<file path="config.mk">
export PLATFORM = asap7
export DESIGN_NAME = mem_port_arbiter_flat
export DESIGN_NICKNAME = d
export VERILOG_FILES = /design/src/rtl/mem_port_arbiter_pkg.sv /design/src/rtl/mem_port_arbiter_if.sv /design/src/rtl/mem_port_arbiter_cnt.sv /design/src/rtl/mem_port_arbiter.sv /design/src/flat_wrapper.sv
export SDC_FILE = /design/constraint.sdc
export NUM_CORES = 1
export LEC_CHECK = 0
export BUFFER_PORTS_ARGS = -buffer_cell BUFx2_ASAP7_75t_R
export CORE_MARGIN = 2
export CORE_UTILIZATION = 39
export CORNER = TC
export DETAILED_ROUTE_END_ITERATION = 12
export PLACE_DENSITY = 0.77
export REMOVE_ABC_BUFFERS = 1
export SETUP_SLACK_MARGIN = 20.0
export SLEW_MARGIN = 10
export SYNTH_ARGS = -nofsm -noshare
export SYNTH_HDL_FRONTEND = slang
export SYNTH_HIERARCHICAL = 1
export SYNTH_MINIMUM_KEEP_SIZE = 0
export SYNTH_SLANG_ARGS = --single-unit
export TNS_END_PERCENT = 50
</file>
<file path="constraint.sdc">
# times in ps, capacitances in fF
create_clock -name clk -period 340 [get_ports clk]
set_input_delay 102 -clock clk [delete_from_list [all_inputs] [get_ports clk]]
set_output_delay 102 -clock clk [all_outputs]
set_load 3 [all_outputs]
</file>
<file path="src/rtl/mem_port_arbiter_pkg.sv">
// mem_arb_pkg: FSM encoding and port indices shared by the memory port arbiter.
package mem_arb_pkg;
    typedef enum logic [1:0] {
        ST_IDLE  = 2'd0,
        ST_LOCK0 = 2'd1,
        ST_LOCK1 = 2'd2
    } arb_state_e;
    localparam logic PORT_CPU = 1'b0;
    localparam logic PORT_DMA = 1'b1;
endpackage

</file>
<file path="src/rtl/mem_port_arbiter_if.sv">
// mem_port_arbiter_if: requester handshake plus memory macro signals around the arbiter.
interface mem_port_arbiter_if #(
    parameter int ADDR_WIDTH = 8,
    parameter int DATA_WIDTH = 8
);
    logic [1:0]              req;
    logic [1:0]              lock;
    logic [1:0]              we;
    logic [2*ADDR_WIDTH-1:0] addr;
    logic [2*DATA_WIDTH-1:0] wdata;
    logic [1:0]              gnt;
    logic [1:0]              rvalid;
    logic [DATA_WIDTH-1:0]   rdata;
    logic [ADDR_WIDTH-1:0]   mem_addr;
    logic [DATA_WIDTH-1:0]   mem_wdata;
    logic                    mem_write;
    logic [DATA_WIDTH-1:0]   mem_rdata;
    modport slave (
        input  req, lock, we, addr, wdata, mem_rdata,
        output gnt, rvalid, rdata, mem_addr, mem_wdata, mem_write
    );
    modport master (
        output req, lock, we, addr, wdata, mem_rdata,
        input  gnt, rvalid, rdata, mem_addr, mem_wdata, mem_write
    );
endinterface

</file>
<file path="src/rtl/mem_port_arbiter_cnt.sv">
// mem_port_arbiter_cnt: generic register with synchronous load and increment.
module mem_port_arbiter_cnt #(
    parameter int WIDTH = 4
) (
    input  logic             clk,
    input  logic             async_reset,
    input  logic             load,
    input  logic             inc,
    input  logic [WIDTH-1:0] load_val,
    output logic [WIDTH-1:0] q
);
    always_ff @(posedge clk or posedge async_reset) begin
        if (async_reset) q <= '0;
        else if (load) q <= load_val;
        else if (inc) q <= q + WIDTH'(1);
    end
endmodule

</file>
<file path="src/rtl/mem_port_arbiter.sv">
// mem_port_arbiter: round-robin sharing of one synchronous memory between two ports,
// with an optional bounded bus lock for multi-beat sequences.
module mem_port_arbiter
    import mem_arb_pkg::*;
#(
    parameter int ADDR_WIDTH = 8,
    parameter int DATA_WIDTH = 8,
    parameter int LOCK_MAX   = 16
) (
    input logic               clk,
    input logic               async_reset,
    mem_port_arbiter_if.slave bus
);
    localparam int CW = $clog2(LOCK_MAX + 1);
    arb_state_e    state, state_nx;
    logic          rr_last, rd_pend, rd_port;
    logic [1:0]    gnt;
    logic [CW-1:0] lock_cnt, cnt_val;
    logic          cnt_load, cnt_inc;
    logic          locked, own, at_max, g;

    mem_port_arbiter_cnt #(.WIDTH(CW)) u_lock_cnt (
        .clk         (clk),
        .async_reset (async_reset),
        .load        (cnt_load),
        .inc         (cnt_inc),
        .load_val    (cnt_val),
        .q           (lock_cnt)
    );

    always_ff @(posedge clk or posedge async_reset) begin
        if (async_reset) begin
            state   <= ST_IDLE;
            rr_last <= 1'b1;
            rd_pend <= 1'b0;
            rd_port <= 1'b0;
        end else begin
            state   <= state_nx;
            if (gnt != 2'b00) rr_last <= g;
            rd_pend <= |(gnt & ~bus.we);
            rd_port <= g;
        end
    end

    // Falling out of a lock drops straight into the idle rules in the same cycle.
    always_comb begin
        locked = state != ST_IDLE;
        own    = state == ST_LOCK1;
        at_max = lock_cnt == CW'(LOCK_MAX);
        gnt    = 2'b00;
        if (async_reset) gnt = 2'b00;
        else if (locked && at_max && bus.req[!own]) gnt[!own] = 1'b1;
        else if (locked && bus.req[own]) gnt[own] = 1'b1;
        else gnt = (bus.req == 2'b11) ? (rr_last ? 2'b01 : 2'b10) : bus.req;
        g        = gnt[PORT_DMA];
        state_nx = ST_IDLE;
        cnt_load = 1'b1;
        cnt_val  = '0;
        cnt_inc  = 1'b0;
        if (gnt != 2'b00 && bus.lock[g]) begin
            if (locked && g == own) begin
                state_nx = state;
                cnt_load = 1'b0;
                cnt_inc  = !at_max;
            end else begin
                state_nx = g ? ST_LOCK1 : ST_LOCK0;
                cnt_val  = CW'(1);
            end
        end
    end

    always_comb begin
        bus.gnt       = gnt;
        bus.mem_addr  = gnt[PORT_CPU] ? bus.addr[0 +: ADDR_WIDTH]
                      : gnt[PORT_DMA] ? bus.addr[ADDR_WIDTH +: ADDR_WIDTH] : '0;
        bus.mem_wdata = gnt[PORT_CPU] ? bus.wdata[0 +: DATA_WIDTH]
                      : gnt[PORT_DMA] ? bus.wdata[DATA_WIDTH +: DATA_WIDTH] : '0;
        bus.mem_write = |(gnt & bus.we);
        bus.rvalid    = rd_pend ? (rd_port ? 2'b10 : 2'b01) : 2'b00;
        bus.rdata     = rd_pend ? bus.mem_rdata : '0;
    end
endmodule
</file>
<file path="src/flat_wrapper.sv">
// flat-port wrapper written by rule: the top's interface ports become plain ports
module mem_port_arbiter_flat import mem_arb_pkg::*;
#(
    parameter int ADDR_WIDTH = 8,
    parameter int DATA_WIDTH = 8,
    parameter int LOCK_MAX   = 16
)
  (clk, async_reset, bus_req, bus_lock, bus_we, bus_addr, bus_wdata, bus_mem_rdata, bus_gnt, bus_rvalid, bus_rdata, bus_mem_addr, bus_mem_wdata, bus_mem_write);
  mem_port_arbiter_if #(.ADDR_WIDTH(ADDR_WIDTH), .DATA_WIDTH(DATA_WIDTH)) bus_i ();
  input logic clk;
  input logic async_reset;
  input wire logic [$bits(bus_i.req)-1:0] bus_req;
  input wire logic [$bits(bus_i.lock)-1:0] bus_lock;
  input wire logic [$bits(bus_i.we)-1:0] bus_we;
  input wire logic [$bits(bus_i.addr)-1:0] bus_addr;
  input wire logic [$bits(bus_i.wdata)-1:0] bus_wdata;
  input wire logic [$bits(bus_i.mem_rdata)-1:0] bus_mem_rdata;
  output wire logic [$bits(bus_i.gnt)-1:0] bus_gnt;
  output wire logic [$bits(bus_i.rvalid)-1:0] bus_rvalid;
  output wire logic [$bits(bus_i.rdata)-1:0] bus_rdata;
  output wire logic [$bits(bus_i.mem_addr)-1:0] bus_mem_addr;
  output wire logic [$bits(bus_i.mem_wdata)-1:0] bus_mem_wdata;
  output wire logic [$bits(bus_i.mem_write)-1:0] bus_mem_write;
  assign bus_i.req = bus_req;
  assign bus_i.lock = bus_lock;
  assign bus_i.we = bus_we;
  assign bus_i.addr = bus_addr;
  assign bus_i.wdata = bus_wdata;
  assign bus_i.mem_rdata = bus_mem_rdata;
  assign bus_gnt = bus_i.gnt;
  assign bus_rvalid = bus_i.rvalid;
  assign bus_rdata = bus_i.rdata;
  assign bus_mem_addr = bus_i.mem_addr;
  assign bus_mem_wdata = bus_i.mem_wdata;
  assign bus_mem_write = bus_i.mem_write;
  mem_port_arbiter #(.ADDR_WIDTH(ADDR_WIDTH), .DATA_WIDTH(DATA_WIDTH), .LOCK_MAX(LOCK_MAX)) u_core (.clk(clk), .async_reset(async_reset), .bus(bus_i));
endmodule
</file>
==> results of run 1 <==
[worst max path at each step]
stage,depth (start not counted),endpoint,start
3_3_place_gp,7,bus_mem_wdata[1],bus_req[0]
4_1_cts,9,bus_mem_addr[4],u_core/u_lock_cnt/q[0]
3_5_place_dp,7,bus_mem_addr[4],bus_req[0]
6_report,9,bus_mem_wdata[5],u_core/u_lock_cnt/q[2]
2_1_floorplan,7,bus_mem_addr[0],u_core/u_lock_cnt/q[0]
5_1_grt,9,bus_mem_wdata[5],u_core/u_lock_cnt/q[2]
[area by class of cell]
class / count / area (sq um) / area share (%)
Timing Repair Buffer: 109 / 9.987 / 37.68
Multi-Input combinational cell: 79 / 9.462 / 35.70
Sequential cell: 10 / 3.791 / 14.30
Tap cell: 44 / 1.283 / 4.840
Inverter: 16 / 0.9185 / 3.465
Tie cell: 14 / 0.6124 / 2.310
Clock buffer: 4 / 0.3937 / 1.485
Timing Repair inverter: 1 / 0.05832 / 0.2200
[worst reg2reg max path, delay by kind of cell, from the launching register on]
kind                   cells  stage delay, ps
flip-flops                 1              68
AO/OA/AOI/OAI              4             130
AND/OR/NAND/NOR            3             103
XOR/XNOR                   1              21
buffers and inverters      1              10
[per-layer routing]
| metal | track usage [%] | part of all wire (%) |
|---|---|---|
| M2 | 9.495 | 26 |
| M6 | 0 | 0 |
| M7 | 0 | 0 |
| M5 | 1.824 | 5.3 |
| M3 | 12.97 | 45 |
| M4 | 9.058 | 24 |
[power groups by stage]
stage          combinational (W)  clock (W)  sequential (W)
2_1_floorplan          0.0000335          0       0.0000321
3_3_place_gp           0.0000620          0       0.0000320
3_5_place_dp           0.0000630          0       0.0000322
4_1_cts                0.0000756  0.0000313       0.0000315
5_1_grt                0.0000802  0.0000324       0.0000316
6_report               0.0000775  0.0000315       0.0000315
[cells in the mapped netlist (all sizes together)]
cell and count:
AO22 19, INV 16, AND2 10, DFFASRHQN 10, OAI21 7, BUF 6
NAND2 6, OA21 5, NOR2 4, OA211 4, AO21 3, XNOR2 3
AND3 2, AND4 2, OR3 2, OR4 2, TIEHI 2, AND5 1
AO32 1, AOI211 1, AOI21 1, AOI221 1, NAND3 1, OR2 1
TIELO 1, XOR2 1
[through the flow]
step / hold WS (ps) / total power, W / setup WS (ps) / instances
global route: 81.82 / 0.0001441 / -95.76 / 277
CTS: 81.45 / 0.0001384 / -84.17 / 276
finish: 81.48 / 0.0001405 / -85.50 / 277
detailed placement: 83.61 / 0.00009518 / -72.36 / 264
global placement: 81.90 / 0.00009399 / -68.91 / 264
floorplan: 60.57 / 0.00006561 / -34.32 / 117
[logic make-up (layout without fill, tap and decap cells)]
group	Yosys count	after routing	share of synthesized area, %
XOR/XNOR	4	4	4.667
buffers and inverters	22	130	10.43
AND/OR/NAND/NOR	31	31	21.15
other	3	14	0.8937
AO/OA/AOI/OAI	42	44	37.04
flip-flops	10	10	25.82
[registers in the layout, indices dropped and copies added (netlist names)]
| register | cells |
|---|---|
| u_core/rd_pend | 1 |
| u_core/rr_last | 1 |
| u_core/u_lock_cnt/q | 5 |
| u_core/rd_port | 1 |
| u_core/state | 2 |
[repair_timing]
item                       CTS  global route
gates resized for setup     43             4
hold buffers                 0             0
gates cloned                 2             1
setup buffers                6             0
setup endpoints to repair   24            24
pin swaps                   12            10
==> metrics.md, run 1 <==
| Metric | Value |
|---|---|
| Crit path max-delay family | simple AND/OR/NAND/NOR gates |
| Final Max Tran Viols | 0 |
| Reg2reg path depth | 9 |
| Post-synthesis sequential area ratio | between 20 and 30% |
| RSZ-0062 raised after global routing | true |
| Layout fillers | between 100 and 150 |
| Internal Power | 0.00009082 W |
| Die W | 10.14 microns |
| Die area | around 100 sq um |
| Clock transition at path regs | roughly 22 ps |
| Hold Vio Cnt, Final | 0 |
| Max Clk Rate | 2350 MHz |
| Critical path class | reg -> out |
| GR Overflow Total | 0 |
| Layout cell share with drive strength beyond 1 | 71.67% |
| Layout Skew | 3.230 ps |
| Min Tclk post-route | ~430 ps |
| CP bufs+invs | 4 |
| Clock power frac | 22.4% |
| Total Negative Setup Slacks | -1514 ps |
| # setup viols final | 21 |
| Net Switching | 0.00004965 W |
| WL M3 | 255 microns |
| CP Cell Sequence | INVx4 -> OR4x1 -> NOR2x2 -> AOI221x1 -> NOR2x1 -> BUFx3 -> INVx4 -> AO22x2 -> BUFx6f |
| DR WL/cell | 2.047 microns |
| Worst Path Required | 238 ps |
| Max clock buf depth | 2 |
| Max VDD drop | 1969 uV |
| Leakage | 26.40 nW |
| Slew @ Worst Pin | 53.40 ps |
| Clock Latency Late Sink | 40 ps |
| Iter 0 DRT Violations | 7 |
| Hold Path Class | in -> async |
| Sink Count | 10 |
| Logic gate share of total power | a little under three fifths |
| Leading area contributor after synthesis | DFFASRHQNx1 |
| Synth Instances | 112 |
| Synth Cell Area | between 10 and 15 sq um |
| Post-Syn Area per Cell | 0.1311 sq um |
| Core ar. | 35.93 sq um |
| Cell row count | 22 |
| Cell Pwr Density | 5301 mW/mm^2 |
| Critical path's largest stage delay | between 60 and 70 ps |
| Distinct cells, synth | 33 |
| Via Count | 1,625 |
| Top cell by count, worst path | INVx4 |
| CTS Buf Count | 3 |
| Final GP Congestion | 0.5836 |
| CTS tree | built |
| Top-area cell type share of the netlist area | 25.82% |
| CP endpoint kind | output pin |
| Vias in the first global route | 1,656 |
| Root buf cell | BUFx2 |
| Commonest non-fill, non-tap cells in the layout | BUFx2 (60), BUFx3 (30), BUFx6f (22), AO22x2 (19) |
| Sequential power share | between 20% and 30% |
| CP arrival | 324 ps |
| Largest net degree at the start of global routing | 11 |
| Final wirelength | approximately 570 microns |
| Core Util, Final | approximately 74% |
| First-pass GRT wire length | 855 microns |
| Failing checks | setup timing |
| Fin area | 26.51 sq um |
| RR Startpoint | u_core/u_lock_cnt/q[2] |
| CP Launch Type | flip-flop |
| Clock H-tree levels | 1 |
| GR Util All Layers | 6.720% |
| TritonRoute pass-1 iters | 3 |
| Sw frac | a little over a third |
| Antenna viol nets, final | 0 |
| Synth area leaders | DFFASRHQNx1 (26%), AO22x2 (19%), AND2x2 (6.0%) |
| Rel. slew slack | 83.31% |
| Post-DP Area | 23.77 sq um |
| Ant diodes | 0 |
| Most common cell after layout, fill and taps aside | BUFx2 |
| Area Overhead vs Synth | 80.54% |
| Reg2Reg Setup Slack | -10 ps |
| Ratio of final minimum period to clock period | 125.1% |
| IO buf count | 76 |
| Crit Path Max Fanout | 10 |
| Starting Density | 40.87% |
| #FFs+latches synth | 10 |
| Setup ws final | -85.50 ps |
| DR DRC count | 0 |
| Worst R2R End | u_core/u_lock_cnt/q[4] |
| Crit path max-delay cell type | DFFASRHQNx1 |
| MaxCap Viol Count | 0 |
| Ports | a little under 80 |
| Routed vias/inst | 5.866 |
| Die height | 10.14 microns |
| Ys Warns | 34 |
| Nets | 282 |
| Status | finished, violations left |
| M4 wire len | ~140 microns |
| M2 wire length | approximately 150 microns |
| Final HPWL DP | 433.1 microns |
(Power assumes the default switching activity.)
==> run 2: changes to the inputs <==
--- a/config.mk
+++ b/config.mk
@@ -10,7 +10,7 @@
 export CORE_UTILIZATION = 39
 export CORNER = TC
 export DETAILED_ROUTE_END_ITERATION = 12
-export PLACE_DENSITY = 0.77
+export PLACE_DENSITY = 0.8
 export REMOVE_ABC_BUFFERS = 1
 export SETUP_SLACK_MARGIN = 20.0
 export SLEW_MARGIN = 10
==> run 2 against run 1 <==
The flow still finishes with violations (setup timing); design area is 2.8% lower; die area stayed put; via count is 3.6% lower; critical path type unchanged; critical endpoint is now bus_mem_addr[3]; largest power group unchanged.
==> metrics.md, run 2 (synthesis gave the netlist of run 1 again) <==
| Metric | Value |
|---|---|
| Status | finished, violations left |
| Failing checks | setup timing |
| Layout Skew | 2.083 ps |
| Layout fillers | roughly 170 |
| Fin area | 25.78 sq um |
| Pre-CTS setup slack | -72.23 ps |
| Setup ws final | -83.64 ps |
| Leakage | 24.98 nW |
| Final HPWL DP | 409.7 microns |
| IO buf count | 76 |
| Dpl cells | 263 |
| CTS tree | built |
| Final GP Congestion | between 0.5 and 0.6 |
| Ports | 77 |
| CTS Buf Count | 3 |
| CP arrival | 322 ps |
| Clock transition at path regs | 19 ps |
| Post-DP Area | roughly 24 sq um |
| MaxCap Viol Count | 0 |
| Regs by FF count | u_core/u_lock_cnt/q (5), u_core/state (2) |
| # setup viols final | 19 |
| Largest net degree at the start of global routing | 11 |
| DR DRC count | 0 |
| Die height | 10.14 microns |
| Commonest non-fill, non-tap cells in the layout | BUFx2 (60), BUFx3 (28), BUFx6f (19), AO22x2 (19) |
| Max VDD drop | 1509 uV |
| Routed vias/inst | 5.757 |
| Non-filler instance count after layout | 272 |
| First-pass GRT wire length | 804 microns |
| Layout cell share with drive strength beyond 1 | 71.05% |
| Die W | 10.14 microns |
| Register area | 3.791 sq um |
| Clock H-tree levels | 1 |
| Rel. slew slack | between 80% and 90% |
| RSZ-0062 raised after global routing | true |
| Core Util, Final | just over 70% |
| Hold Path Class | in -> async |
| Clock Latency Late Sink | 39 ps |
| M2 wire length | 148 microns |
| CP endpoint kind | output pin |
| GR Overflow Total | 0 |
| GR Util All Layers | 6.301% |
| Cell row count | 22 |
| Most common cell after layout, fill and taps aside | BUFx2 |
| Max clock buf depth | 2 |
| CP Launch Type | flip-flop |
| Slew @ Worst Pin | a little over 50 ps |
| Ratio of final minimum period to clock period | 124.6% |
| Via Count | 1,566 |
| WL M3 | around 200 microns |
| Ant diodes | 0 |
| Vias in the first global route | approximately 1,500 |
| M4 wire len | 129 microns |
| Antenna viol nets, final | 0 |
| Final wirelength | 511 microns |
| TritonRoute pass-1 iters | 2 |
| Critical path class | reg -> out |
| Root buf cell | BUFx2 |
| Starting Density | 40.87% |
| Total Negative Setup Slacks | -1499 ps |
| Crit path max-delay cell type | DFFASRHQNx1 |
| CP Cell Sequence | INVx4 -> OR4x1 -> NOR2x2 -> AOI221x1 -> NOR2x2 -> INVx2 -> AO22x2 -> BUFx6f |
| Sink Count | 10 |
| Crit Path Max Fanout | 5 |
| Hold Vio Cnt, Final | 0 |
| Critical path's largest stage delay | approximately 71 ps |
| Iter 0 DRT Violations | 13 |
| Cell Pwr Density | 4880 mW/mm^2 |
| Top cell by count, worst path | NOR2x2 |
| DR WL/cell | 1.879 microns |
| Worst Path Required | 238 ps |
| Hold-fix buffers, CTS | 0 |
| Core ar. | approximately 36 sq um |
| Area of the multi-input gates | 9.404 sq um |
| Max FFs per register | 5 |
| Area Overhead vs Synth | 75.57% |
| Largest reg by FF count | u_core/u_lock_cnt/q |
| Min Tclk post-route | 423.6 ps |
| Nets | 278 |
| Max Clk Rate | 2361 MHz |
| Die area | 102.7 sq um |
| Final Max Tran Viols | 0 |
==> run 2: layout make-up <==
cell class                      count  share of cell area (%)
Multi-Input combinational cell     78                   36.48
Inverter                           16                   3.507
Timing Repair inverter              3                  0.7353
Sequential cell                    10                   14.71
Tie cell                           14                   2.376
Clock buffer                        3                  0.8484
Tap cell                           44                   4.977
Timing Repair Buffer              104                   36.37
==> run 2: timing repair <==
action,4_1_cts,5_1_grt
setup endpoints to repair,24,24
setup buffers,2,0
cloned,4,0
gates resized for setup,45,1
pin swaps,15,11
==> run 2: final timing paths <==
path                                         from                     end  slack, ps  cells after the start
hold reg to reg                    u_core/rr_last          u_core/rr_last         79                      2
setup / recovery           u_core/u_lock_cnt/q[0]         bus_mem_addr[3]        -84                      8
max in group asynchronous             async_reset          u_core/rr_last        235                      3
hold / removal                        async_reset          u_core/rr_last         78                      3
min in group clk                   u_core/rr_last          u_core/rr_last         79                      2
setup reg to reg           u_core/u_lock_cnt/q[0]  u_core/u_lock_cnt/q[1]          3                     10
==> run 2: power by group <==
part           internal [W]  switching [W]  total (W)  leakage (nW)
clock network    0.00000909      0.0000114  0.0000205         0.205
registers         0.0000288     0.00000248  0.0000313          1.67
logic             0.0000410      0.0000330  0.0000740          23.1
total             0.0000789      0.0000469   0.000126          25.0
==> run 2: critical path, delay by kind of cell, from the launching register on <==
kind            cells  cell delay (ps)
buf+inv             3               49
compound gates      2               65
simple gates        3               94
flops               1               70
==> run 2: layer usage <==
layer  track usage (%)  share of wire (%)  vias up
M1                   -                  -      613
M2               9.495                 29      789
M3               10.87                 40      130
M4               9.259                 25       30
M5               1.990                5.9        4
M6                   0                  0        0
M7                   0                  0        -
==> run 2: stage by stage <==
step	hold WS [ps]	power, W
after floorplan	60.57	0.00006561
after global placement	77.66	0.00009364
after detailed placement	78.98	0.00009412
after CTS	77.85	0.0001259
after global routing	77.61	0.0001301
final	78.05	0.0001258
